Note: the PDK is modified. The flow below ran on ASAP7 with modified .lib files, in which the cells' delays, pin capacitances and power were randomly rescaled. The results are therefore not those of the original ASAP7. The other PDK files (.lef, .gds, wire RC) are unchanged.

File: src/rtl/msub_pkg.sv
// Shared definitions for the multibyte subtractor: FSM state encoding,
// byte width and the counter-width helper.
package msub_pkg;

  typedef enum logic [1:0] {
    IDLE = 2'd0,
    RUN  = 2'd1,
    DONE = 2'd2
  } state_e;

  localparam int MSUB_BYTE_W = 8;

  // Number of bits needed to index n items (n >= 2).
  function automatic int clog2(input int n);
    int w;
    w = 0;
    while ((32'sd1 <<< w) < n) begin
      w = w + 1;
    end
    return w;
  endfunction

endpackage

File: src/rtl/multibyte_subtractor_subtractor.sv
// 8-bit subtract stage: diff = a - b - bin, with borrow-out and signed
// overflow of the byte. Purely combinational, reused once per RUN cycle.
module subtractor
  import msub_pkg::*;
(
  input  logic [MSUB_BYTE_W-1:0] a_i,
  input  logic [MSUB_BYTE_W-1:0] b_i,
  input  logic                   bin_i,
  output logic [MSUB_BYTE_W-1:0] diff_o,
  output logic                   bout_o,
  output logic                   overflow_o
);

  logic [MSUB_BYTE_W:0] full_s;

  // One extra bit turns the wrap of a negative result into the borrow-out.
  always_comb begin
    full_s     = {1'b0, a_i} - {1'b0, b_i} - {{MSUB_BYTE_W{1'b0}}, bin_i};
    diff_o     = full_s[MSUB_BYTE_W-1:0];
    bout_o     = full_s[MSUB_BYTE_W];
    overflow_o = (a_i[MSUB_BYTE_W-1] ^ b_i[MSUB_BYTE_W-1]) &
                 (full_s[MSUB_BYTE_W-1] ^ a_i[MSUB_BYTE_W-1]);
  end

endmodule

File: src/rtl/multibyte_subtractor.sv
// Sequential wide subtractor: A - B - bin computed one byte per clock,
// LSB first, through a single shared 8-bit subtractor stage.
// Optional feature: define MSUB_ZERO_FLAG_EN to add the `zero` result flag.
module multibyte_subtractor
  import msub_pkg::*;
#(
  parameter int NBYTES = 4
) (
  input  logic                            clk,
  input  logic                            rst,
  input  logic                            in_valid,
  output logic                            in_ready,
  input  logic [MSUB_BYTE_W*NBYTES-1:0]   a,
  input  logic [MSUB_BYTE_W*NBYTES-1:0]   b,
  input  logic                            bin,
  output logic                            out_valid,
  input  logic                            out_ready,
  output logic [MSUB_BYTE_W*NBYTES-1:0]   diff,
`ifdef MSUB_ZERO_FLAG_EN
  output logic                            zero,
`endif
  output logic                            bout,
  output logic                            overflow
);

  localparam int W     = MSUB_BYTE_W * NBYTES;
  localparam int CNT_W = clog2(NBYTES);
  localparam logic [CNT_W-1:0] LAST = CNT_W'(NBYTES - 1);

  state_e                 state_q, state_d;
  logic [CNT_W-1:0]       cnt_q, cnt_d;
  logic                   borrow_q, borrow_d;
  logic [W-1:0]           a_q, a_d;
  logic [W-1:0]           b_q, b_d;
  logic [W-1:0]           diff_q, diff_d;
  logic                   bout_q, bout_d;
  logic                   ovf_q, ovf_d;
`ifdef MSUB_ZERO_FLAG_EN
  logic                   zacc_q, zacc_d;
  logic                   zero_q, zero_d;
`endif

  logic [MSUB_BYTE_W-1:0] sub_a_s, sub_b_s, sub_diff_s;
  logic                   sub_bout_s, sub_ovf_s;
  logic                   last_s;
  int                     base_s;

  // Select the operand bytes addressed by the byte counter.
  always_comb begin
    base_s  = int'(cnt_q) * MSUB_BYTE_W;
    sub_a_s = a_q[base_s +: MSUB_BYTE_W];
    sub_b_s = b_q[base_s +: MSUB_BYTE_W];
    last_s  = (cnt_q == LAST);
  end

  subtractor u_sub (
    .a_i        (sub_a_s),
    .b_i        (sub_b_s),
    .bin_i      (borrow_q),
    .diff_o     (sub_diff_s),
    .bout_o     (sub_bout_s),
    .overflow_o (sub_ovf_s)
  );

  // State register and datapath registers; rst aborts any operation.
  always_ff @(posedge clk) begin
    if (rst) begin
      state_q  <= IDLE;
      cnt_q    <= {CNT_W{1'b0}};
      borrow_q <= 1'b0;
      a_q      <= {W{1'b0}};
      b_q      <= {W{1'b0}};
      diff_q   <= {W{1'b0}};
      bout_q   <= 1'b0;
      ovf_q    <= 1'b0;
`ifdef MSUB_ZERO_FLAG_EN
      zacc_q   <= 1'b0;
      zero_q   <= 1'b0;
`endif
    end else begin
      state_q  <= state_d;
      cnt_q    <= cnt_d;
      borrow_q <= borrow_d;
      a_q      <= a_d;
      b_q      <= b_d;
      diff_q   <= diff_d;
      bout_q   <= bout_d;
      ovf_q    <= ovf_d;
`ifdef MSUB_ZERO_FLAG_EN
      zacc_q   <= zacc_d;
      zero_q   <= zero_d;
`endif
    end
  end

  // Next-state logic: accept in IDLE, walk the bytes in RUN, hold in DONE.
  always_comb begin
    state_d = state_q;
    case (state_q)
      IDLE: begin
        if (in_valid) state_d = RUN;
        else          state_d = IDLE;
      end
      RUN: begin
        if (last_s) state_d = DONE;
        else        state_d = RUN;
      end
      DONE: begin
        if (out_ready) state_d = IDLE;
        else           state_d = DONE;
      end
      default: state_d = IDLE;
    endcase
  end

  // Datapath next-state: latch operands, then store one diff byte per cycle.
  always_comb begin
    cnt_d    = cnt_q;
    borrow_d = borrow_q;
    a_d      = a_q;
    b_d      = b_q;
    diff_d   = diff_q;
    bout_d   = bout_q;
    ovf_d    = ovf_q;
`ifdef MSUB_ZERO_FLAG_EN
    zacc_d   = zacc_q;
    zero_d   = zero_q;
`endif
    case (state_q)
      IDLE: begin
        if (in_valid) begin
          a_d      = a;
          b_d      = b;
          borrow_d = bin;
          cnt_d    = {CNT_W{1'b0}};
`ifdef MSUB_ZERO_FLAG_EN
          zacc_d   = 1'b0;
`endif
        end else begin
          cnt_d    = cnt_q;
        end
      end
      RUN: begin
        diff_d[base_s +: MSUB_BYTE_W] = sub_diff_s;
        borrow_d = sub_bout_s;
`ifdef MSUB_ZERO_FLAG_EN
        zacc_d   = zacc_q | (|sub_diff_s);
`endif
        if (last_s) begin
          // Top byte: its borrow and signed overflow are the full-width flags.
          cnt_d  = {CNT_W{1'b0}};
          bout_d = sub_bout_s;
          ovf_d  = sub_ovf_s;
`ifdef MSUB_ZERO_FLAG_EN
          zero_d = ~(zacc_q | (|sub_diff_s));
`endif
        end else begin
          cnt_d  = cnt_q + CNT_W'(1);
        end
      end
      DONE: begin
        cnt_d = cnt_q;
      end
      default: begin
        cnt_d = {CNT_W{1'b0}};
      end
    endcase
  end

  // Output decode: handshake flags from state, results straight from registers.
  always_comb begin
    in_ready  = (state_q == IDLE);
    out_valid = (state_q == DONE);
    diff      = diff_q;
    bout      = bout_q;
    overflow  = ovf_q;
`ifdef MSUB_ZERO_FLAG_EN
    zero      = zero_q;
`endif
  end

endmodule

File: config.mk
export PLATFORM = asap7
export DESIGN_NAME = multibyte_subtractor
export DESIGN_NICKNAME = d
export VERILOG_FILES = /design/src/rtl/msub_pkg.sv /design/src/rtl/multibyte_subtractor_subtractor.sv /design/src/rtl/multibyte_subtractor.sv
export SDC_FILE = /design/constraint.sdc
export NUM_CORES = 1
export LEC_CHECK = 0
export BC_NLDM_LIB_FILES = /design/modified/asap7sc7p5t_AO_RVT_FF_nldm_211120.lib /design/modified/asap7sc7p5t_INVBUF_RVT_FF_nldm_220122.lib /design/modified/asap7sc7p5t_OA_RVT_FF_nldm_211120.lib /design/modified/asap7sc7p5t_SIMPLE_RVT_FF_nldm_211120.lib /design/modified/asap7sc7p5t_SEQ_RVT_FF_nldm_220123.lib
export BUFFER_PORTS_ARGS = -buffer_cell BUFx4_ASAP7_75t_R
export CAP_MARGIN = 15
export CORE_MARGIN = 1.5
export CORE_UTILIZATION = 30
export CORNER = BC
export CTS_CLUSTER_SIZE = 30
export DETAILED_ROUTE_END_ITERATION = 16
export SLEW_MARGIN = 15
export SYNTH_ARGS = -nofsm -noshare
export SYNTH_HDL_FRONTEND = slang
export SYNTH_SLANG_ARGS = --single-unit
File: constraint.sdc
# times in ps, capacitances in fF
create_clock -name clk -period 660 [get_ports clk]
set_clock_uncertainty 5 [all_clocks]
set_input_delay 132 -clock clk [delete_from_list [all_inputs] [get_ports clk]]
set_output_delay 132 -clock clk [all_outputs]
set_load 1 [all_outputs]
File: asap7_excerpts/config.mk
# Excerpt of asap7/config.mk
# The design's config.mk overrides what is set with ?=.
export DONT_USE_CELLS          = *x1p*_ASAP7* *xp*_ASAP7*
export DONT_USE_CELLS          += SDF* ICG*
export MIN_ROUTING_LAYER       ?= M2
export MIN_CLK_ROUTING_LAYER   ?= M4
export MAX_ROUTING_LAYER       ?= M7
File: asap7_excerpts/tech.lef
# Excerpt of asap7/lef/asap7_tech_1x_201209.lef
LAYER M1
  TYPE ROUTING ;
  DIRECTION VERTICAL ;
  PITCH 0.036 ;
  WIDTH 0.018 ;
END M1
LAYER M2
  TYPE ROUTING ;
  DIRECTION HORIZONTAL ;
  WIDTH 0.018 ;
  PITCH 0.045 0.036 ;
END M2
LAYER M3
  TYPE ROUTING ;
  DIRECTION VERTICAL ;
  PITCH 0.036 ;
  WIDTH 0.018 ;
END M3
LAYER M4
  TYPE ROUTING ;
  DIRECTION HORIZONTAL ;
  PITCH 0.048 ;
  WIDTH 0.024 ;
END M4
LAYER M5
  TYPE ROUTING ;
  DIRECTION VERTICAL ;
  PITCH 0.048 ;
  WIDTH 0.024 ;
END M5
LAYER M6
  TYPE ROUTING ;
  DIRECTION HORIZONTAL ;
  PITCH 0.064 ;
  WIDTH 0.032 ;
END M6
LAYER M7
  TYPE ROUTING ;
  DIRECTION VERTICAL ;
  PITCH 0.064 ;
  WIDTH 0.032 ;
  TYPE ROUTING ;
  DIRECTION VERTICAL ;
END M7
# Excerpt of asap7/lef/asap7sc7p5t_28_R_1x_220121a.lef
SITE asap7sc7p5t
  CLASS CORE ;
  SIZE 0.054 BY 0.270 ;
END asap7sc7p5t
File: asap7_excerpts/setRC.tcl
# Excerpt of asap7/setRC.tcl
# Resistance in kohm and capacitance in fF, per um of wire. Final timing uses extracted values instead.
set_layer_rc -layer M2 -resistance 4.62311E-02 -capacitance 1.84542E-01
set_layer_rc -layer M3 -resistance 3.63251E-02 -capacitance 1.53955E-01
set_layer_rc -layer M4 -resistance 2.03083E-02 -capacitance 1.89434E-01
set_layer_rc -layer M5 -resistance 1.93005E-02 -capacitance 1.71593E-01
set_layer_rc -layer M6 -resistance 1.18619E-02 -capacitance 1.76146E-01
set_layer_rc -layer M7 -resistance 1.25311E-02 -capacitance 1.47030E-01
set_wire_rc -signal -resistance 3.23151E-02 -capacitance 1.73323E-01
set_wire_rc -clock -resistance 5.13971E-02 -capacitance 1.44549E-01
File: asap7_excerpts/modified/cells.lib
/* Modified .lib (not the original ASAP7 values) */
/* An excerpt, not the whole library; the values are the modified ones that the flow read. It holds,
   for a selection of cell families, the type with the most total area after synthesis (run 1). Some
   cells of the worst setup path after synthesis (run 1) are included. Some of that path's arcs have
   their delay table, with only the index points near the path's slews and loads. Where several
   tables fit an arc's edges, the slowest sets its delay; tables that set no delay on this path are
   left out. The other tables are samples, cut to their first index points. All files have the units
   and conditions of the first. Other cells, attributes and tables are omitted. */
/* /design/modified/asap7sc7p5t_AO_RVT_FF_nldm_211120.lib (modified) */
library (asap7sc7p5t_AO_RVT_FF_nldm_211120) {
  delay_model : table_lookup;
  capacitive_load_unit (1,ff);
  leakage_power_unit : "1pW";
  time_unit : "1ps";
  voltage_unit : "1V";
  nom_voltage : 0.77;
  lu_table_template (delay_template_7x7_x1) {
    variable_1 : input_net_transition;
    variable_2 : total_output_net_capacitance;
  }
  cell (AO21x1_ASAP7_75t_R) {
    area : 0.08748;
    leakage_power () {
      value : 93.4972;
    }
    pin (Y) {
      direction : output;
      function : "(A1 * A2) + (B)";
    }
    pin (A1) {
      direction : input;
      capacitance : 0.613808;
    }
    pin (A2) {
      direction : input;
      capacitance : 0.627831;
    }
    pin (B) {
      direction : input;
      capacitance : 0.628118;
    }
  }
  cell (AOI211x1_ASAP7_75t_R) {
    area : 0.17496;
    pin (Y) {
      direction : output;
      function : "(!A1 * !B * !C) + (!A2 * !B * !C)";
      timing () {
        related_pin : "A2";
        timing_sense : negative_unate;
        timing_type : combinational;
        cell_fall (delay_template_7x7_x1) {
          index_1 ("20, 40");
          index_2 ("0.72, 1.44");
          values ( \
            "19.7764, 23.5464", \
            "25.285, 30.13" \
          );
        }
      }
    }
    pin (A1) {
      direction : input;
      capacitance : 0.906612;
    }
    pin (A2) {
      direction : input;
      capacitance : 0.98703;
    }
    pin (B) {
      direction : input;
      capacitance : 0.965322;
    }
    pin (C) {
      direction : input;
      capacitance : 1.04908;
    }
  }
}
/* /design/modified/asap7sc7p5t_INVBUF_RVT_FF_nldm_220122.lib (modified) */
library (asap7sc7p5t_INVBUF_RVT_FF_nldm_211120) {
  lu_table_template (delay_template_7x7_x1) {
    variable_1 : input_net_transition;
    variable_2 : total_output_net_capacitance;
  }
  cell (BUFx2_ASAP7_75t_R) {
    area : 0.0729;
    leakage_power () {
      value : 86.9786;
    }
    pin (Y) {
      direction : output;
      function : "A";
      timing () {
        related_pin : "A";
        timing_sense : positive_unate;
        timing_type : combinational;
        cell_fall (delay_template_7x7_x1) {
          index_1 ("5, 10, 20, 40, 80");
          index_2 ("2.88, 5.76, 11.52");
          values ( \
            "12.3283, 15.3426, 20.8268", \
            "13.6236, 16.6147, 22.0972", \
            "16.0997, 19.093, 24.5421", \
            "19.958, 23.0533, 28.5741", \
            "25.3336, 28.5142, 34.1878" \
          );
        }
      }
    }
    pin (A) {
      direction : input;
      capacitance : 0.761695;
    }
  }
  cell (INVx1_ASAP7_75t_R) {
    area : 0.04374;
    leakage_power () {
      value : 23.8098;
    }
    pin (Y) {
      direction : output;
      function : "!A";
      timing () {
        related_pin : "A";
        timing_sense : negative_unate;
        timing_type : combinational;
        cell_rise (delay_template_7x7_x1) {
          index_1 ("10, 20, 40");
          index_2 ("0.72, 1.44, 2.88");
          values ( \
            "8.26634, 10.9655, 15.7353", \
            "10.8579, 14.4433, 20.0929", \
            "14.4782, 19.2327, 26.8009" \
          );
        }
      }
    }
    pin (A) {
      direction : input;
      capacitance : 0.991388;
    }
  }
}
/* /design/modified/asap7sc7p5t_OA_RVT_FF_nldm_211120.lib (modified) */
library (asap7sc7p5t_OA_RVT_FF_nldm_211120) {
  lu_table_template (delay_template_7x7_x1) {
    variable_1 : input_net_transition;
    variable_2 : total_output_net_capacitance;
  }
  power_lut_template (power_template_7x7_x1) {
    variable_1 : input_transition_time;
    variable_2 : total_output_net_capacitance;
  }
  cell (OA211x2_ASAP7_75t_R) {
    area : 0.11664;
    leakage_power () {
      value : 81.3038;
    }
    pin (Y) {
      direction : output;
      function : "(A1 * B * C) + (A2 * B * C)";
      timing () {
        related_pin : "A2";
        timing_sense : positive_unate;
        timing_type : combinational;
        cell_fall (delay_template_7x7_x1) {
          index_1 ("10, 20");
          index_2 ("1.44, 2.88, 5.76");
          values ( \
            "24.971, 27.9242, 32.749", \
            "28.2137, 31.1673, 35.9392" \
          );
        }
      }
      internal_power () {
        related_pin : "C";
        when : "(!A1 * A2 * B)";
        rise_power (power_template_7x7_x1) {
          index_1 ("5, 10, 20");
          index_2 ("1.44, 2.88");
          values ( \
            "0.341038, 0.349954", \
            "0.337875, 0.346489", \
            "0.33395, 0.341227" \
          );
        }
      }
    }
    pin (A1) {
      direction : input;
      capacitance : 0.643988;
    }
    pin (A2) {
      direction : input;
      capacitance : 0.678799;
    }
    pin (B) {
      direction : input;
      capacitance : 0.52005;
    }
    pin (C) {
      direction : input;
      capacitance : 0.532241;
    }
  }
}
/* /design/modified/asap7sc7p5t_SIMPLE_RVT_FF_nldm_211120.lib (modified) */
library (asap7sc7p5t_SIMPLE_RVT_FF_nldm_250407) {
  lu_table_template (delay_template_7x7) {
    variable_1 : input_net_transition;
    variable_2 : total_output_net_capacitance;
  }
  power_lut_template (power_template_7x7) {
    variable_1 : input_transition_time;
    variable_2 : total_output_net_capacitance;
  }
  cell (AND2x2_ASAP7_75t_R) {
    area : 0.08748;
    cell_leakage_power : 98.7007;
    leakage_power () {
      value : 98.7007;
    }
    pin (Y) {
      direction : output;
      function : "(A * B)";
      timing () {
        related_pin : "A";
        timing_sense : positive_unate;
        timing_type : combinational;
        cell_rise (delay_template_7x7) {
          index_1 ("5, 10");
          index_2 ("1.44, 2.88");
          values ( \
            "18.0316, 21.1191", \
            "19.2351, 22.3197" \
          );
        }
      }
    }
    pin (A) {
      direction : input;
      capacitance : 0.639046;
    }
    pin (B) {
      direction : input;
      capacitance : 0.652022;
    }
  }
  cell (FAx1_ASAP7_75t_R) {
    area : 0.20412;
    cell_leakage_power : 109.073;
    leakage_power () {
      value : 109.073;
    }
    pin (CON) {
      direction : output;
      function : "(!A * !B) + (!A * !CI) + (!B * !CI)";
      timing () {
        related_pin : "B";
        timing_sense : negative_unate;
        timing_type : combinational;
        when : "(A * !CI)";
        cell_fall (delay_template_7x7) {
          index_1 ("5, 10, 20, 40");
          index_2 ("0.72, 1.44, 2.88");
          values ( \
            "13.161, 16.4239, 22.776", \
            "14.6501, 17.9565, 24.3438", \
            "17.7801, 21.1135, 27.5579", \
            "22.2579, 26.5698, 33.9657" \
          );
        }
      }
    }
    pin (SN) {
      direction : output;
      function : "(A * B * !CI) + (A * !B * CI) + (!A * B * CI) + (!A * !B * !CI)";
    }
    pin (A) {
      direction : input;
      capacitance : 2.00241;
    }
    pin (B) {
      direction : input;
      capacitance : 2.19714;
    }
    pin (CI) {
      direction : input;
      capacitance : 1.61826;
    }
  }
  cell (NAND2x1_ASAP7_75t_R) {
    area : 0.08748;
    cell_leakage_power : 44.5439;
    leakage_power () {
      value : 44.5439;
    }
    pin (Y) {
      direction : output;
      function : "(!A) + (!B)";
      timing () {
        related_pin : "A";
        timing_sense : negative_unate;
        timing_type : combinational;
        cell_rise (delay_template_7x7) {
          index_1 ("5, 10");
          index_2 ("0.72, 1.44, 2.88");
          values ( \
            "8.84063, 11.1232, 15.5602", \
            "10.7091, 13.0053, 17.4726" \
          );
        }
      }
      internal_power () {
        related_pin : "B";
        rise_power (power_template_7x7) {
          index_1 ("5, 10");
          index_2 ("0.72, 1.44, 2.88");
          values ( \
            "0.440286, 0.481375, 0.518971", \
            "0.401567, 0.437216, 0.478681" \
          );
        }
      }
    }
    pin (A) {
      direction : input;
      capacitance : 1.40267;
    }
    pin (B) {
      direction : input;
      capacitance : 1.40471;
    }
  }
  cell (NOR2x1_ASAP7_75t_R) {
    area : 0.08748;
    cell_leakage_power : 53.6713;
    leakage_power () {
      value : 53.6713;
    }
    pin (Y) {
      direction : output;
      function : "(!A * !B)";
      timing () {
        related_pin : "A";
        timing_sense : negative_unate;
        timing_type : combinational;
        cell_rise (delay_template_7x7) {
          index_1 ("5, 10, 20");
          index_2 ("0.72, 1.44, 2.88");
          values ( \
            "8.23732, 10.5307, 15.0163", \
            "9.71692, 12.0835, 16.5916", \
            "11.6231, 14.4448, 19.4539" \
          );
        }
      }
    }
    pin (A) {
      direction : input;
      capacitance : 1.22017;
    }
    pin (B) {
      direction : input;
      capacitance : 1.23669;
    }
  }
  cell (OR3x1_ASAP7_75t_R) {
    area : 0.08748;
    cell_leakage_power : 48.0524;
    leakage_power () {
      value : 48.0524;
    }
    pin (Y) {
      direction : output;
      function : "(A) + (B) + (C)";
      timing () {
        related_pin : "A";
        timing_sense : positive_unate;
        timing_type : combinational;
        cell_rise (delay_template_7x7) {
          index_1 ("5, 10, 20");
          index_2 ("0.72, 1.44, 2.88");
          values ( \
            "12.8813, 15.5653, 20.5959", \
            "14.6959, 17.3833, 22.4236", \
            "17.1745, 19.9006, 25.0099" \
          );
        }
      }
    }
    pin (A) {
      direction : input;
      capacitance : 0.954395;
    }
    pin (B) {
      direction : input;
      capacitance : 0.895253;
    }
    pin (C) {
      direction : input;
      capacitance : 0.943551;
    }
  }
  cell (XNOR2x1_ASAP7_75t_R) {
    area : 0.17496;
    pin (Y) {
      direction : output;
      function : "(A * B) + (!A * !B)";
      timing () {
        related_pin : "A";
        timing_sense : non_unate;
        timing_type : combinational;
        cell_rise (delay_template_7x7) {
          index_1 ("5, 10, 20");
          index_2 ("2.88, 5.76, 11.52");
          values ( \
            "13.4648, 21.0154, 35.9259", \
            "15.0231, 22.6073, 37.5575", \
            "18.2897, 25.8504, 40.8364" \
          );
        }
      }
    }
    pin (A) {
      direction : input;
      capacitance : 1.83253;
    }
    pin (B) {
      direction : input;
      capacitance : 1.85217;
    }
  }
  cell (XNOR2x2_ASAP7_75t_R) {
    area : 0.16038;
    cell_leakage_power : 180.607;
    leakage_power () {
      value : 180.607;
    }
    pin (Y) {
      direction : output;
      function : "(A * B) + (!A * !B)";
    }
    pin (A) {
      direction : input;
      capacitance : 1.17964;
    }
    pin (B) {
      direction : input;
      capacitance : 1.10563;
    }
  }
}
/* /design/modified/asap7sc7p5t_SEQ_RVT_FF_nldm_220123.lib (modified) */
library (asap7sc7p5t_SEQ_RVT_FF_nldm_220123) {
  lu_table_template (delay_template_7x7) {
    variable_1 : input_net_transition;
    variable_2 : total_output_net_capacitance;
  }
  power_lut_template (passive_power_template_7x1) {
    variable_1 : input_transition_time;
  }
  cell (DFFHQNx1_ASAP7_75t_R) {
    area : 0.2916;
    leakage_power () {
      value : 128.093;
    }
    pin (QN) {
      direction : output;
      function : "IQN";
      timing () {
        related_pin : "CLK";
        timing_sense : non_unate;
        timing_type : rising_edge;
        cell_fall (delay_template_7x7) {
          index_1 ("5, 10, 20");
          index_2 ("1.44, 2.88, 5.76");
          values ( \
            "41.1574, 47.8003, 57.9893", \
            "42.9147, 49.5592, 59.7471", \
            "46.0381, 52.6756, 62.8668" \
          );
        }
      }
    }
    pin (CLK) {
      direction : input;
      capacitance : 0.563771;
      internal_power () {
        when : "(!D * !QN)";
        fall_power (passive_power_template_7x1) {
          index_1 ("5, 10");
          values ( \
            "0.992716, 0.984703" \
          );
        }
      }
    }
    pin (D) {
      direction : input;
      capacitance : 0.671058;
    }
    ff (IQN,IQNN) {
      clocked_on : "CLK";
      next_state : "!D";
    }
  }
}
(results with the modified .lib)
==> Cells and area after synthesis (run 1), for the excerpt's cell types <==
{ "synth_cell_usage": {"columns": ["cell_type", "count", "area_um2"], "rows": [
  ["DFFHQNx1", 103, 30.035],
  ["OA211x2", 113, 13.180],
  ["NAND2x1", 88, 7.698],
  ["AO21x1", 44, 3.849],
  ["INVx1", 71, 3.106],
  ["BUFx2", 42, 3.062],
  ["XNOR2x2", 10, 1.604],
  ["NOR2x1", 17, 1.487],
  ["AND2x2", 11, 0.962],
  ["AOI211x1", 5, 0.875],
  ["FAx1", 2, 0.408],
  ["OR3x1", 4, 0.350],
  ["XNOR2x1", 2, 0.350],
  ["types not in the excerpt (18)", 50, 6.269],
  ["total", 562, 73.235]
]} }

==> Worst setup path after synthesis (run 1), arc by arc <==
OpenSTA, ideal clock, no wires.
{ "synth_launch": {"path_type": "register to register", "launch_clock_arrival_ps": 0.0} }
{ "synth_arcs": {"columns": ["cell_type", "arc", "edge_in_out", "input_transition_ps", "output_load_fF", "cell_delay_ps"], "rows": [
  ["DFFHQNx1", "CLK->QN", "rise->fall", 0.0, 3.40, 47.9],
  ["BUFx6f", "A->Y", "fall->fall", 31.3, 13.93, 19.3],
  ["BUFx6f", "A->Y", "fall->fall", 12.6, 11.17, 14.5],
  ["BUFx2", "A->Y", "fall->fall", 10.2, 7.36, 18.2],
  ["BUFx2", "A->Y", "fall->fall", 16.7, 10.47, 22.7],
  ["BUFx2", "A->Y", "fall->fall", 22.7, 8.07, 21.8],
  ["OA211x2", "A2->Y", "fall->fall", 18.2, 0.99, 26.7],
  ["INVx1", "A->Y", "fall->rise", 10.7, 0.76, 8.6],
  ["OA21x2", "B->Y", "rise->rise", 9.9, 2.19, 19.6],
  ["FAx1", "B->CON", "rise->fall", 11.7, 0.99, 16.4],
  ["INVx1", "A->Y", "fall->rise", 25.0, 2.19, 18.8],
  ["FAx1", "B->CON", "rise->fall", 23.8, 2.31, 26.2],
  ["AO221x1", "B2->Y", "fall->fall", 35.7, 0.51, 33.2],
  ["OA211x2", "B->Y", "fall->fall", 10.3, 2.97, 32.1],
  ["AO22x2", "A1->Y", "fall->fall", 16.0, 4.03, 32.4],
  ["XNOR2x1", "A->Y", "fall->rise", 18.2, 3.74, 20.0],
  ["AOI211x1", "A2->Y", "rise->fall", 29.6, 0.67, 22.1]
]} }
{ "synth_path_end": {"t_arrival_ps": 400.5, "required_time_ps": 640.6, "setup_slack_ps": 240.1} }

(results with the modified .lib)
==> impl_metrics.env, run 1 <==
export IMPL_status="completed"
export IMPL_cts_htree_levels=3
export IMPL_whs_endpoint="diff[30]"
export IMPL_holdBufCountCts=0
export IMPL_ctsResizeCount=0
export IMPL_nets=707
export IMPL_worstHoldStart="diff[30]"
export IMPL_dpl_instance_area_um2=84.23
export IMPL_seqPwrFrac=0.471
export IMPL_sw_frac_of_total=0.2498
export IMPL_min_path_type="reg -> reg"
export IMPL_drc=0
export IMPL_ys_top_cells_by_count="OA211x2, DFFHQNx1, NAND2x1, INVx1, AO21x1"
export IMPL_dr_first_iter_drc_count=170
export IMPL_routedWlPerCell_um=2.210
export IMPL_multi_input_area_um2=36.60
export IMPL_min_path_cells=2
export IMPL_yosys_warnings=1
export IMPL_design_area_um2=85.89
export IMPL_r2r_end="diff[15]"
export IMPL_syn_num_nets=633
export IMPL_cp_max_fo=36
export IMPL_ant_nets=0
export IMPL_p_leak_nw=47.62
export IMPL_max_slew_margin=0.3187
export IMPL_synth_largest_area_cell="DFFHQNx1"
export IMPL_fin_cells=753
export IMPL_via_per_inst=6.859
export IMPL_maxCapViolCount=0
export IMPL_yosys_most_used_dff="DFFHQNx1"
export IMPL_clkSlewWorstSetupHoldPaths_ps=19
export IMPL_ys_top_cells_by_area="DFFHQNx1, OA211x2, NAND2x1"
export IMPL_maxSlewViolCount=0
export IMPL_dr_pass1_iters=2
export IMPL_drive_above_1_share=0.4491
export IMPL_postSynthAreaPerCell_um2=0.1303
export IMPL_start_util=0.3049
export IMPL_peakVddDrop_mv=2.467
export IMPL_critPathLaunchType="flip-flop"
export IMPL_grt_pass1_vias=4698
export IMPL_nFillCells=1147
export IMPL_r2r_start="cnt_q[0]"
export IMPL_rows=57
export IMPL_cts_buffer_depth=2
export IMPL_hold_viol=0
export IMPL_fin_crit_ps=457.2
export IMPL_ys_types=31
export IMPL_insertedDiodeCount=0
export IMPL_synth_top_cell_area_share=0.4101
export IMPL_final_setup_tns_ps=0
export IMPL_worst_pin_slew_ps=218.0
export IMPL_syn_cell_area_um2=73.24
export IMPL_finalCritPeriodShare=0.6927
export IMPL_fmax_mhz=2187
export IMPL_rsz0062_at_grt="false"
export IMPL_die_h_um=18.62
export IMPL_wl_m3_um=753
export IMPL_dieArea_um2=346.9
export IMPL_p_sw_w=0.0001919
export IMPL_arrival_ps=478
export IMPL_wl_m4_um=151
export IMPL_finalPower_w=0.0007681
export IMPL_gp_congestion=0.5257
export IMPL_pin_count=105
export IMPL_cts_sinks=103
export IMPL_clockPowerShare=0.243
export IMPL_regArea_um2=30.05
export IMPL_rr_worst_depth=11
export IMPL_dp_hpwl_mm=1.244
export IMPL_dp_cells=739
export IMPL_ys_seq_elements=103
export IMPL_cp_required_ps=681
export IMPL_powerDensity_nw_per_um2=8943
export IMPL_die_w_um=18.62
export IMPL_core_um2=240.2
export IMPL_cts_root_buf="BUFx4"
export IMPL_overflow=0
export IMPL_yosysMostFrequentCell="OA211x2"
export IMPL_ys_async_sr_fraction=0
export IMPL_setup_viol=0
export IMPL_synth_seq_area_share=0.4101
export IMPL_crit_path_end_kind="flip-flop"
export IMPL_clk_latency_ps=42
export IMPL_grt_pass1_wl_mm=2.531
export IMPL_portBuffers=104
export IMPL_cts_tree="built"
export IMPL_numCtsBuffers=9
export IMPL_pwr_share_comb=0.285
export IMPL_grt_usage=0.05743
export IMPL_cts_setup_buffers=0
export IMPL_p_int_w=0.0005762
export IMPL_dr_total_vias=5165
export IMPL_area_growth_pct=17.28
export IMPL_crit_type="reg -> reg"
export IMPL_m2_length_um=699
export IMPL_drt_wl_total_mm=1.664
export IMPL_synthCells=562
export IMPL_rrSetupSlack_ps=203
export IMPL_fin_util=0.3576
export IMPL_grt_max_degree=92
[worst max-delay path by stage]
stage / from / end / slack (ps)
after floorplan: cnt_q[0] / diff[31] / 240
after global placement: cnt_q[0] / overflow / 211
after detailed placement: cnt_q[0] / diff[31] / 206
after CTS: cnt_q[0] / diff[23] / 202
after global routing: cnt_q[0] / diff[23] / 184
final: cnt_q[0] / diff[15] / 203
[critical path, cell delays in order, from the launching register on]
cell	delay [ps]
DFFHQNx2	111
INVx1	67
AO21x1	29
OA21x2	20
FAx1	17
INVx1	19
FAx1	28
AO221x1	35
OA211x2	33
AO22x2	33
XNOR2x1	25
AOI211x1	16
[cell type report]
class,count,area share
Clock buffer,13,0.01867
Clock inverter,1,0.0006790
Inverter,72,0.03701
Multi-Input combinational cell,342,0.4261
Sequential cell,103,0.3499
Tap cell,114,0.03870
Timing Repair Buffer,108,0.1290
[cell families (layout without fill, tap and decap cells)]
logic type | Yosys count | in the layout | share of synthesized area
XOR/XNOR | 15 | 15 | 0.03325
flip-flops | 103 | 103 | 0.4101
adder cells (fa/ha/maj) | 5 | 5 | 0.01095
AND/OR/NAND/NOR | 130 | 130 | 0.1565
buffers and inverters | 117 | 194 | 0.09098
AO/OA/AOI/OAI | 192 | 192 | 0.2982
[metal layers]
metal / GRT usage / vias to the layer above / share of wire
M4: 0.02363 / 58 / 0.091
M6: 0 / 0 / 0
M7: 0 / - / 0
M1: - / 2047 / -
M5: 0.01669 / 2 / 0.035
M3: 0.1050 / 263 / 0.45
M2: 0.1369 / 2795 / 0.42
[stage by stage]
| stage | hold WS (ps) | worst slack (ps) |
|---|---|---|
| after global routing | 54.40 | 184.1 |
| final | 52.36 | 202.8 |
| after global placement | 51.93 | 211.4 |
| after floorplan | 49.79 | 240.1 |
| after detailed placement | 52.02 | 206.3 |
| after CTS | 52.59 | 202.1 |
[power by group through the flow]
stage | Clock, W | Combinational (W) | Sequential, W
3_5_place_dp | 0 | 0.000218 | 0.000374
4_1_cts | 0.000188 | 0.000218 | 0.000362
5_1_grt | 0.000194 | 0.000226 | 0.000363
2_1_floorplan | 0 | 0.000177 | 0.000369
3_3_place_gp | 0 | 0.000217 | 0.000374
6_report | 0.000187 | 0.000219 | 0.000362
[placed cells by master, fill, tap and decap left out, drive strengths merged, types with 5 or more instances in the layout]
| cell type | n |
|---|---|
| BUF | 121 |
| XNOR2 | 12 |
| OA211 | 113 |
| OA21 | 10 |
| AOI211 | 5 |
| AO21 | 45 |
| INV | 73 |
| NOR2 | 17 |
| AOI21 | 6 |
| NAND2 | 88 |
| DFFHQN | 103 |
| AND2 | 12 |
[registers in the layout, indices dropped and copies added (netlist names)]
signal    count
state_q       2
overflow      1
bout          1
diff         32
a_q          32
b_q          32
borrow_q      1
cnt_q         2
Power figures use the tool's default switching activity.
==> run 2, diff against run 1 <==
==> constraint.sdc (replaced) <==
# times in ps, capacitances in fF
create_clock -name clk -period 461 [get_ports clk]
set_clock_uncertainty 5 [all_clocks]
set_input_delay 92.2 -clock clk [delete_from_list [all_inputs] [get_ports clk]]
set_output_delay 92.2 -clock clk [all_outputs]
set_load 1 [all_outputs]
(results with the modified .lib)
==> impl_metrics.env, run 2 (same netlist as run 1, synthesis figures left out) <==
export IMPL_status="completed"
export IMPL_cp_max_fo=65
export IMPL_cts_tree="built"
export IMPL_place_ws_ps=69.77
export IMPL_holdBufCountCts=0
export IMPL_fin_crit_ps=424.2
export IMPL_p_leak_nw=48.38
export IMPL_min_path_type="reg -> reg"
export IMPL_r2r_start="cnt_q[0]"
export IMPL_cts_sinks=103
export IMPL_ctsResizeCount=0
export IMPL_drive_above_1_share=0.4543
export IMPL_dr_pass1_iters=3
export IMPL_core_um2=240.2
export IMPL_via_per_inst=6.800
export IMPL_dr_first_iter_drc_count=200
export IMPL_final_cell_mix="OA211x2, BUFx4, DFFHQNx1"
export IMPL_dieArea_um2=346.9
export IMPL_clk_latency_ps=42
export IMPL_gp_congestion=0.5298
export IMPL_fin_hold_ws_ps=52.43
export IMPL_fmax_mhz=2357
export IMPL_final_setup_tns_ps=0
export IMPL_portBuffers=104
export IMPL_cts_buffer_depth=2
export IMPL_crit_family="compound AO/OA/AOI/OAI gates"
export IMPL_arrival_ps=448
export IMPL_crit_path_start="cnt_q[0]"
export IMPL_fin_cells=759
export IMPL_slowest_stage="DFFHQNx2"
export IMPL_cts_htree_levels=3
export IMPL_rows=57
export IMPL_slowest_delay_ps=55
export IMPL_m4_usage=0.02396
export IMPL_setup_slack_ps=36.81
export IMPL_overflow=0
export IMPL_powerDensity_nw_per_um2=13180
export IMPL_start_util=0.3049
export IMPL_max_slew_margin=0.4291
export IMPL_cts_setup_buffers=0
export IMPL_cts_root_buf="BUFx4"
export IMPL_die_h_um=18.62
export IMPL_finalCritPeriodShare=0.9202
export IMPL_crit_path_end_kind="flip-flop"
export IMPL_drc=0
export IMPL_nets=711
export IMPL_dp_hpwl_mm=1.277
export IMPL_pin_count=105
export IMPL_worst_pin_slew_ps=182.7
export IMPL_dp_cells=743
export IMPL_setup_viol=0
export IMPL_grt_util_m3=0.1062
export IMPL_die_w_um=18.62
export IMPL_cp_buffers_inverters=3
export IMPL_clkSlewWorstSetupHoldPaths_ps=18
export IMPL_crit_chain="BUFx6f -> OA211x2 -> INVx1 -> OA21x2 -> FAx1 -> INVx1 -> FAx1 -> AO221x1 -> OA211x2 -> AO22x2 -> XNOR2x1 -> AOI211x1"
export IMPL_ant_nets=0
export IMPL_cp_required_ps=485
export IMPL_grt_pass1_wl_mm=2.613
export IMPL_drt_wl_total_mm=1.683
export IMPL_grt_max_degree=92
export IMPL_numCtsBuffers=9
export IMPL_maxSlewViolCount=0
export IMPL_grt_pass1_vias=4864
export IMPL_fin_util=0.3607
export IMPL_busiest_layer="M2"
export IMPL_peakVddDrop_mv=2.546
export IMPL_worstHoldStart="diff[22]"
export IMPL_rsz0062_at_grt="false"
export IMPL_dr_total_vias=5161
export IMPL_maxCapViolCount=0
export IMPL_critPathLaunchType="flip-flop"
export IMPL_crit_type="reg -> reg"
export IMPL_m2_usage=0.1439
export IMPL_insertedDiodeCount=0
export IMPL_hold_viol=0
export IMPL_grt_usage=0.05946
export IMPL_routedWlPerCell_um=2.217
export IMPL_area_growth_pct=18.30
run 2: through the flow:
| step | instance area (um^2) | total power, W |
|---|---|---|
| global route | 86.63 | 0.001166 |
| floorplan | 73.24 | 0.0007826 |
| detailed placement | 84.58 | 0.0008482 |
| CTS | 86.63 | 0.001145 |
| finish | 86.63 | 0.001142 |
| global placement | 84.58 | 0.0008456 |
run 2: worst min-delay path, cell delays in order (launching register included):
cell and delay, ps:
DFFHQNx1 46, AO21x1 18, AOI21x1 8
run 2: metal layers:
| metal | up-vias | share of wire | routed length, um |
|---|---|---|---|
| M6 | 0 | 0 | 0 |
| M2 | 2791 | 0.43 | 728 |
| M3 | 246 | 0.44 | 742 |
| M7 | - | 0 | 0 |
| M4 | 66 | 0.084 | 141 |
| M1 | 2058 | - | - |
| M5 | 0 | 0.042 | 71 |
run 2: path summary, 6_finish.rpt:
kind / endpoint / slack, ps / cells after the start
worst max register to register: diff[23] / 37 / 12
worst max-delay path: diff[23] / 37 / 12
worst min register to register: diff[22] / 52 / 2
worst min-delay path: diff[22] / 52 / 2
run 2: report_power, final:
group          switching, W  internal [W]
registers         0.0000182      0.000496
clock network      0.000131      0.000179
logic              0.000138      0.000180
run 2: area by class of cell:
class / count / area (um^2)
tap: 114 / 3.324
multi-input combinational: 342 / 36.60
inverter: 72 / 3.178
sequential: 103 / 30.05
clock inverter: 3 / 0.2041
fill: 1149 / 153.5
timing repair buffer: 112 / 11.43
clock buffer: 13 / 1.852
==> run 3, diff against run 2 <==
--- a/config.mk
+++ b/config.mk
@@ -6,13 +6,13 @@
 export NUM_CORES = 1
 export LEC_CHECK = 0
 export BC_NLDM_LIB_FILES = /design/modified/asap7sc7p5t_AO_RVT_FF_nldm_211120.lib /design/modified/asap7sc7p5t_INVBUF_RVT_FF_nldm_220122.lib /design/modified/asap7sc7p5t_OA_RVT_FF_nldm_211120.lib /design/modified/asap7sc7p5t_SIMPLE_RVT_FF_nldm_211120.lib /design/modified/asap7sc7p5t_SEQ_RVT_FF_nldm_220123.lib
-export BUFFER_PORTS_ARGS = -buffer_cell BUFx4_ASAP7_75t_R
 export CAP_MARGIN = 15
 export CORE_MARGIN = 1.5
 export CORE_UTILIZATION = 30
 export CORNER = BC
 export CTS_CLUSTER_SIZE = 30
 export DETAILED_ROUTE_END_ITERATION = 16
+export DONT_BUFFER_PORTS = 1
 export SLEW_MARGIN = 15
 export SYNTH_ARGS = -nofsm -noshare
 export SYNTH_HDL_FRONTEND = slang
(results with the modified .lib)
==> impl_metrics.env, run 3 (same netlist as run 1, synthesis figures left out) <==
export IMPL_min_path_type="in -> reg"
export IMPL_overflow=0
export IMPL_drc=0
export IMPL_ant_nets=0
export IMPL_hold_viol=0
export IMPL_crit_family="compound AO/OA/AOI/OAI gates"
export IMPL_numCtsBuffers=9
export IMPL_cts_setup_buffers=0
export IMPL_portBuffers=0
export IMPL_rsz0062_at_grt="false"
export IMPL_grt_pass1_wl_mm=2.509
export IMPL_final_setup_tns_ps=0
export IMPL_p_sw_w=0.0002750
export IMPL_gp_congestion=0.5301
export IMPL_seqPwrFrac=0.490
export IMPL_status="completed"
export IMPL_crit_type="reg -> reg"
export IMPL_pwr_share_comb=0.256
export IMPL_dp_hpwl_mm=1.280
export IMPL_grt_usage=0.05863
export IMPL_start_util=0.3049
export IMPL_holdBufCountCts=0
export IMPL_maxSlewViolCount=0
export IMPL_m2_length_um=640
export IMPL_fmax_mhz=2506
export IMPL_critPathLaunchType="flip-flop"
export IMPL_maxCapViolCount=0
export IMPL_clk_latency_ps=42
export IMPL_grt_pass1_vias=4245
export IMPL_via_per_inst=7.123
export IMPL_max_slew_margin=0.3818
export IMPL_cts_tree="built"
export IMPL_cts_sinks=103
export IMPL_routedWlPerCell_um=2.532
export IMPL_rows=57
export IMPL_final_cell_mix="OA211x2, DFFHQNx1, NAND2x1"
export IMPL_nets=610
export IMPL_clockPowerShare=0.254
export IMPL_die_h_um=18.62
export IMPL_nFillCells=1139
export IMPL_final_common_cell="OA211x2"
export IMPL_cp_buffers_inverters=3
export IMPL_slowest_stage="DFFHQNx2"
export IMPL_worst_pin_slew_ps=197.8
export IMPL_cts_htree_levels=3
export IMPL_wl_m4_um=226
export IMPL_cts_root_buf="BUFx4"
export IMPL_crit_path_end_kind="flip-flop"
export IMPL_r2r_start="cnt_q[0]"
export IMPL_drt_wl_total_mm=1.666
export IMPL_die_w_um=18.62
export IMPL_fin_cells=658
export IMPL_worstHoldStart="rst"
export IMPL_dpl_instance_area_um2=74.17
export IMPL_setup_viol=0
export IMPL_ctsResizeCount=0
export IMPL_dr_first_iter_drc_count=159
export IMPL_core_um2=240.2
export IMPL_slowest_delay_ps=80
export IMPL_crit_chain="BUFx3 -> OA211x2 -> INVx1 -> OA21x2 -> FAx1 -> INVx1 -> FAx1 -> AO221x1 -> OA211x2 -> MAJx2 -> XNOR2x1 -> AOI21x1"
export IMPL_dr_total_vias=4687
export IMPL_pin_count=105
export IMPL_dp_cells=642
export IMPL_p_int_w=0.0007784
export IMPL_cts_buffer_depth=2
export IMPL_dr_pass1_iters=4
export IMPL_crit_path_start="cnt_q[0]"
export IMPL_sw_frac_of_total=0.2610
export IMPL_area_growth_pct=3.644
export IMPL_cp_required_ps=483
export IMPL_dieArea_um2=346.9
export IMPL_p_leak_nw=39.46
export IMPL_cp_max_fo=15
export IMPL_grt_max_degree=81
export IMPL_powerDensity_nw_per_um2=13880
export IMPL_fin_crit_ps=399.1
export IMPL_arrival_ps=421
export IMPL_wl_m3_um=717
export IMPL_design_area_um2=75.90
export IMPL_clkSlewWorstSetupHoldPaths_ps=19
export IMPL_drive_above_1_share=0.3529
export IMPL_finalCritPeriodShare=0.8657
export IMPL_insertedDiodeCount=0
export IMPL_peakVddDrop_mv=3.360
==> run 3: changes by cell type in the layout (fill, tap and decap cells not counted), sizes merged <==
cell and delta:
BUF -100, INV -1
==> run 3: power by group through the flow <==
stage / Clock, W / Sequential [W] / Combinational, W
2_1_floorplan: 0 / 0.000529 / 0.000254
3_3_place_gp: 0 / 0.000533 / 0.000266
3_5_place_dp: 0 / 0.000533 / 0.000269
4_1_cts: 0.000271 / 0.000517 / 0.000269
5_1_grt: 0.000280 / 0.000517 / 0.000280
6_report: 0.000268 / 0.000516 / 0.000269
==> run 3: routing by layer <==
| layer | vias to the layer above | global-route usage | part of all wire |
|---|---|---|---|
| M2 | 2527 | 0.1241 | 0.38 |
| M1 | 1855 | - | - |
| M6 | 0 | 0 | 0 |
| M7 | - | 0 | 0 |
| M4 | 64 | 0.04140 | 0.14 |
| M5 | 4 | 0.02132 | 0.049 |
| M3 | 237 | 0.1040 | 0.43 |
==> run 3: final cells by class <==
| cell class | count | area, um^2 | share of cell area |
|---|---|---|---|
| Timing Repair Buffer | 11 | 1.021 | 0.01345 |
| Clock buffer | 14 | 1.575 | 0.02075 |
| Inverter | 72 | 3.178 | 0.04187 |
| Tap cell | 114 | 3.324 | 0.04380 |
| Sequential cell | 103 | 30.05 | 0.3959 |
| Clock inverter | 2 | 0.1604 | 0.002113 |
| Multi-Input combinational cell | 342 | 36.60 | 0.4821 |
==> run 3: final timing paths <==
path | end | slack, ps | cells after the start
setup / recovery | diff[6] | 62 | 12
hold reg to reg | diff[30] | 52 | 2
setup reg to reg | diff[6] | 62 | 12
hold / removal | diff[31] | 37 | 1
==> run 3: stage by stage <==
stage / hold slack (ps) / power (W) / setup WS (ps) / utilization
after global placement: 51.84 / 0.0007993 / 67.77 / 0.3088
after CTS: 37.33 / 0.001057 / 62.78 / 0.3160
after detailed placement: 52.06 / 0.0008016 / 64.94 / 0.3088
after global routing: 34.71 / 0.001077 / 46.31 / 0.3160
after floorplan: 49.79 / 0.0007826 / 41.08 / -
final: 37.06 / 0.001053 / 61.92 / 0.3160
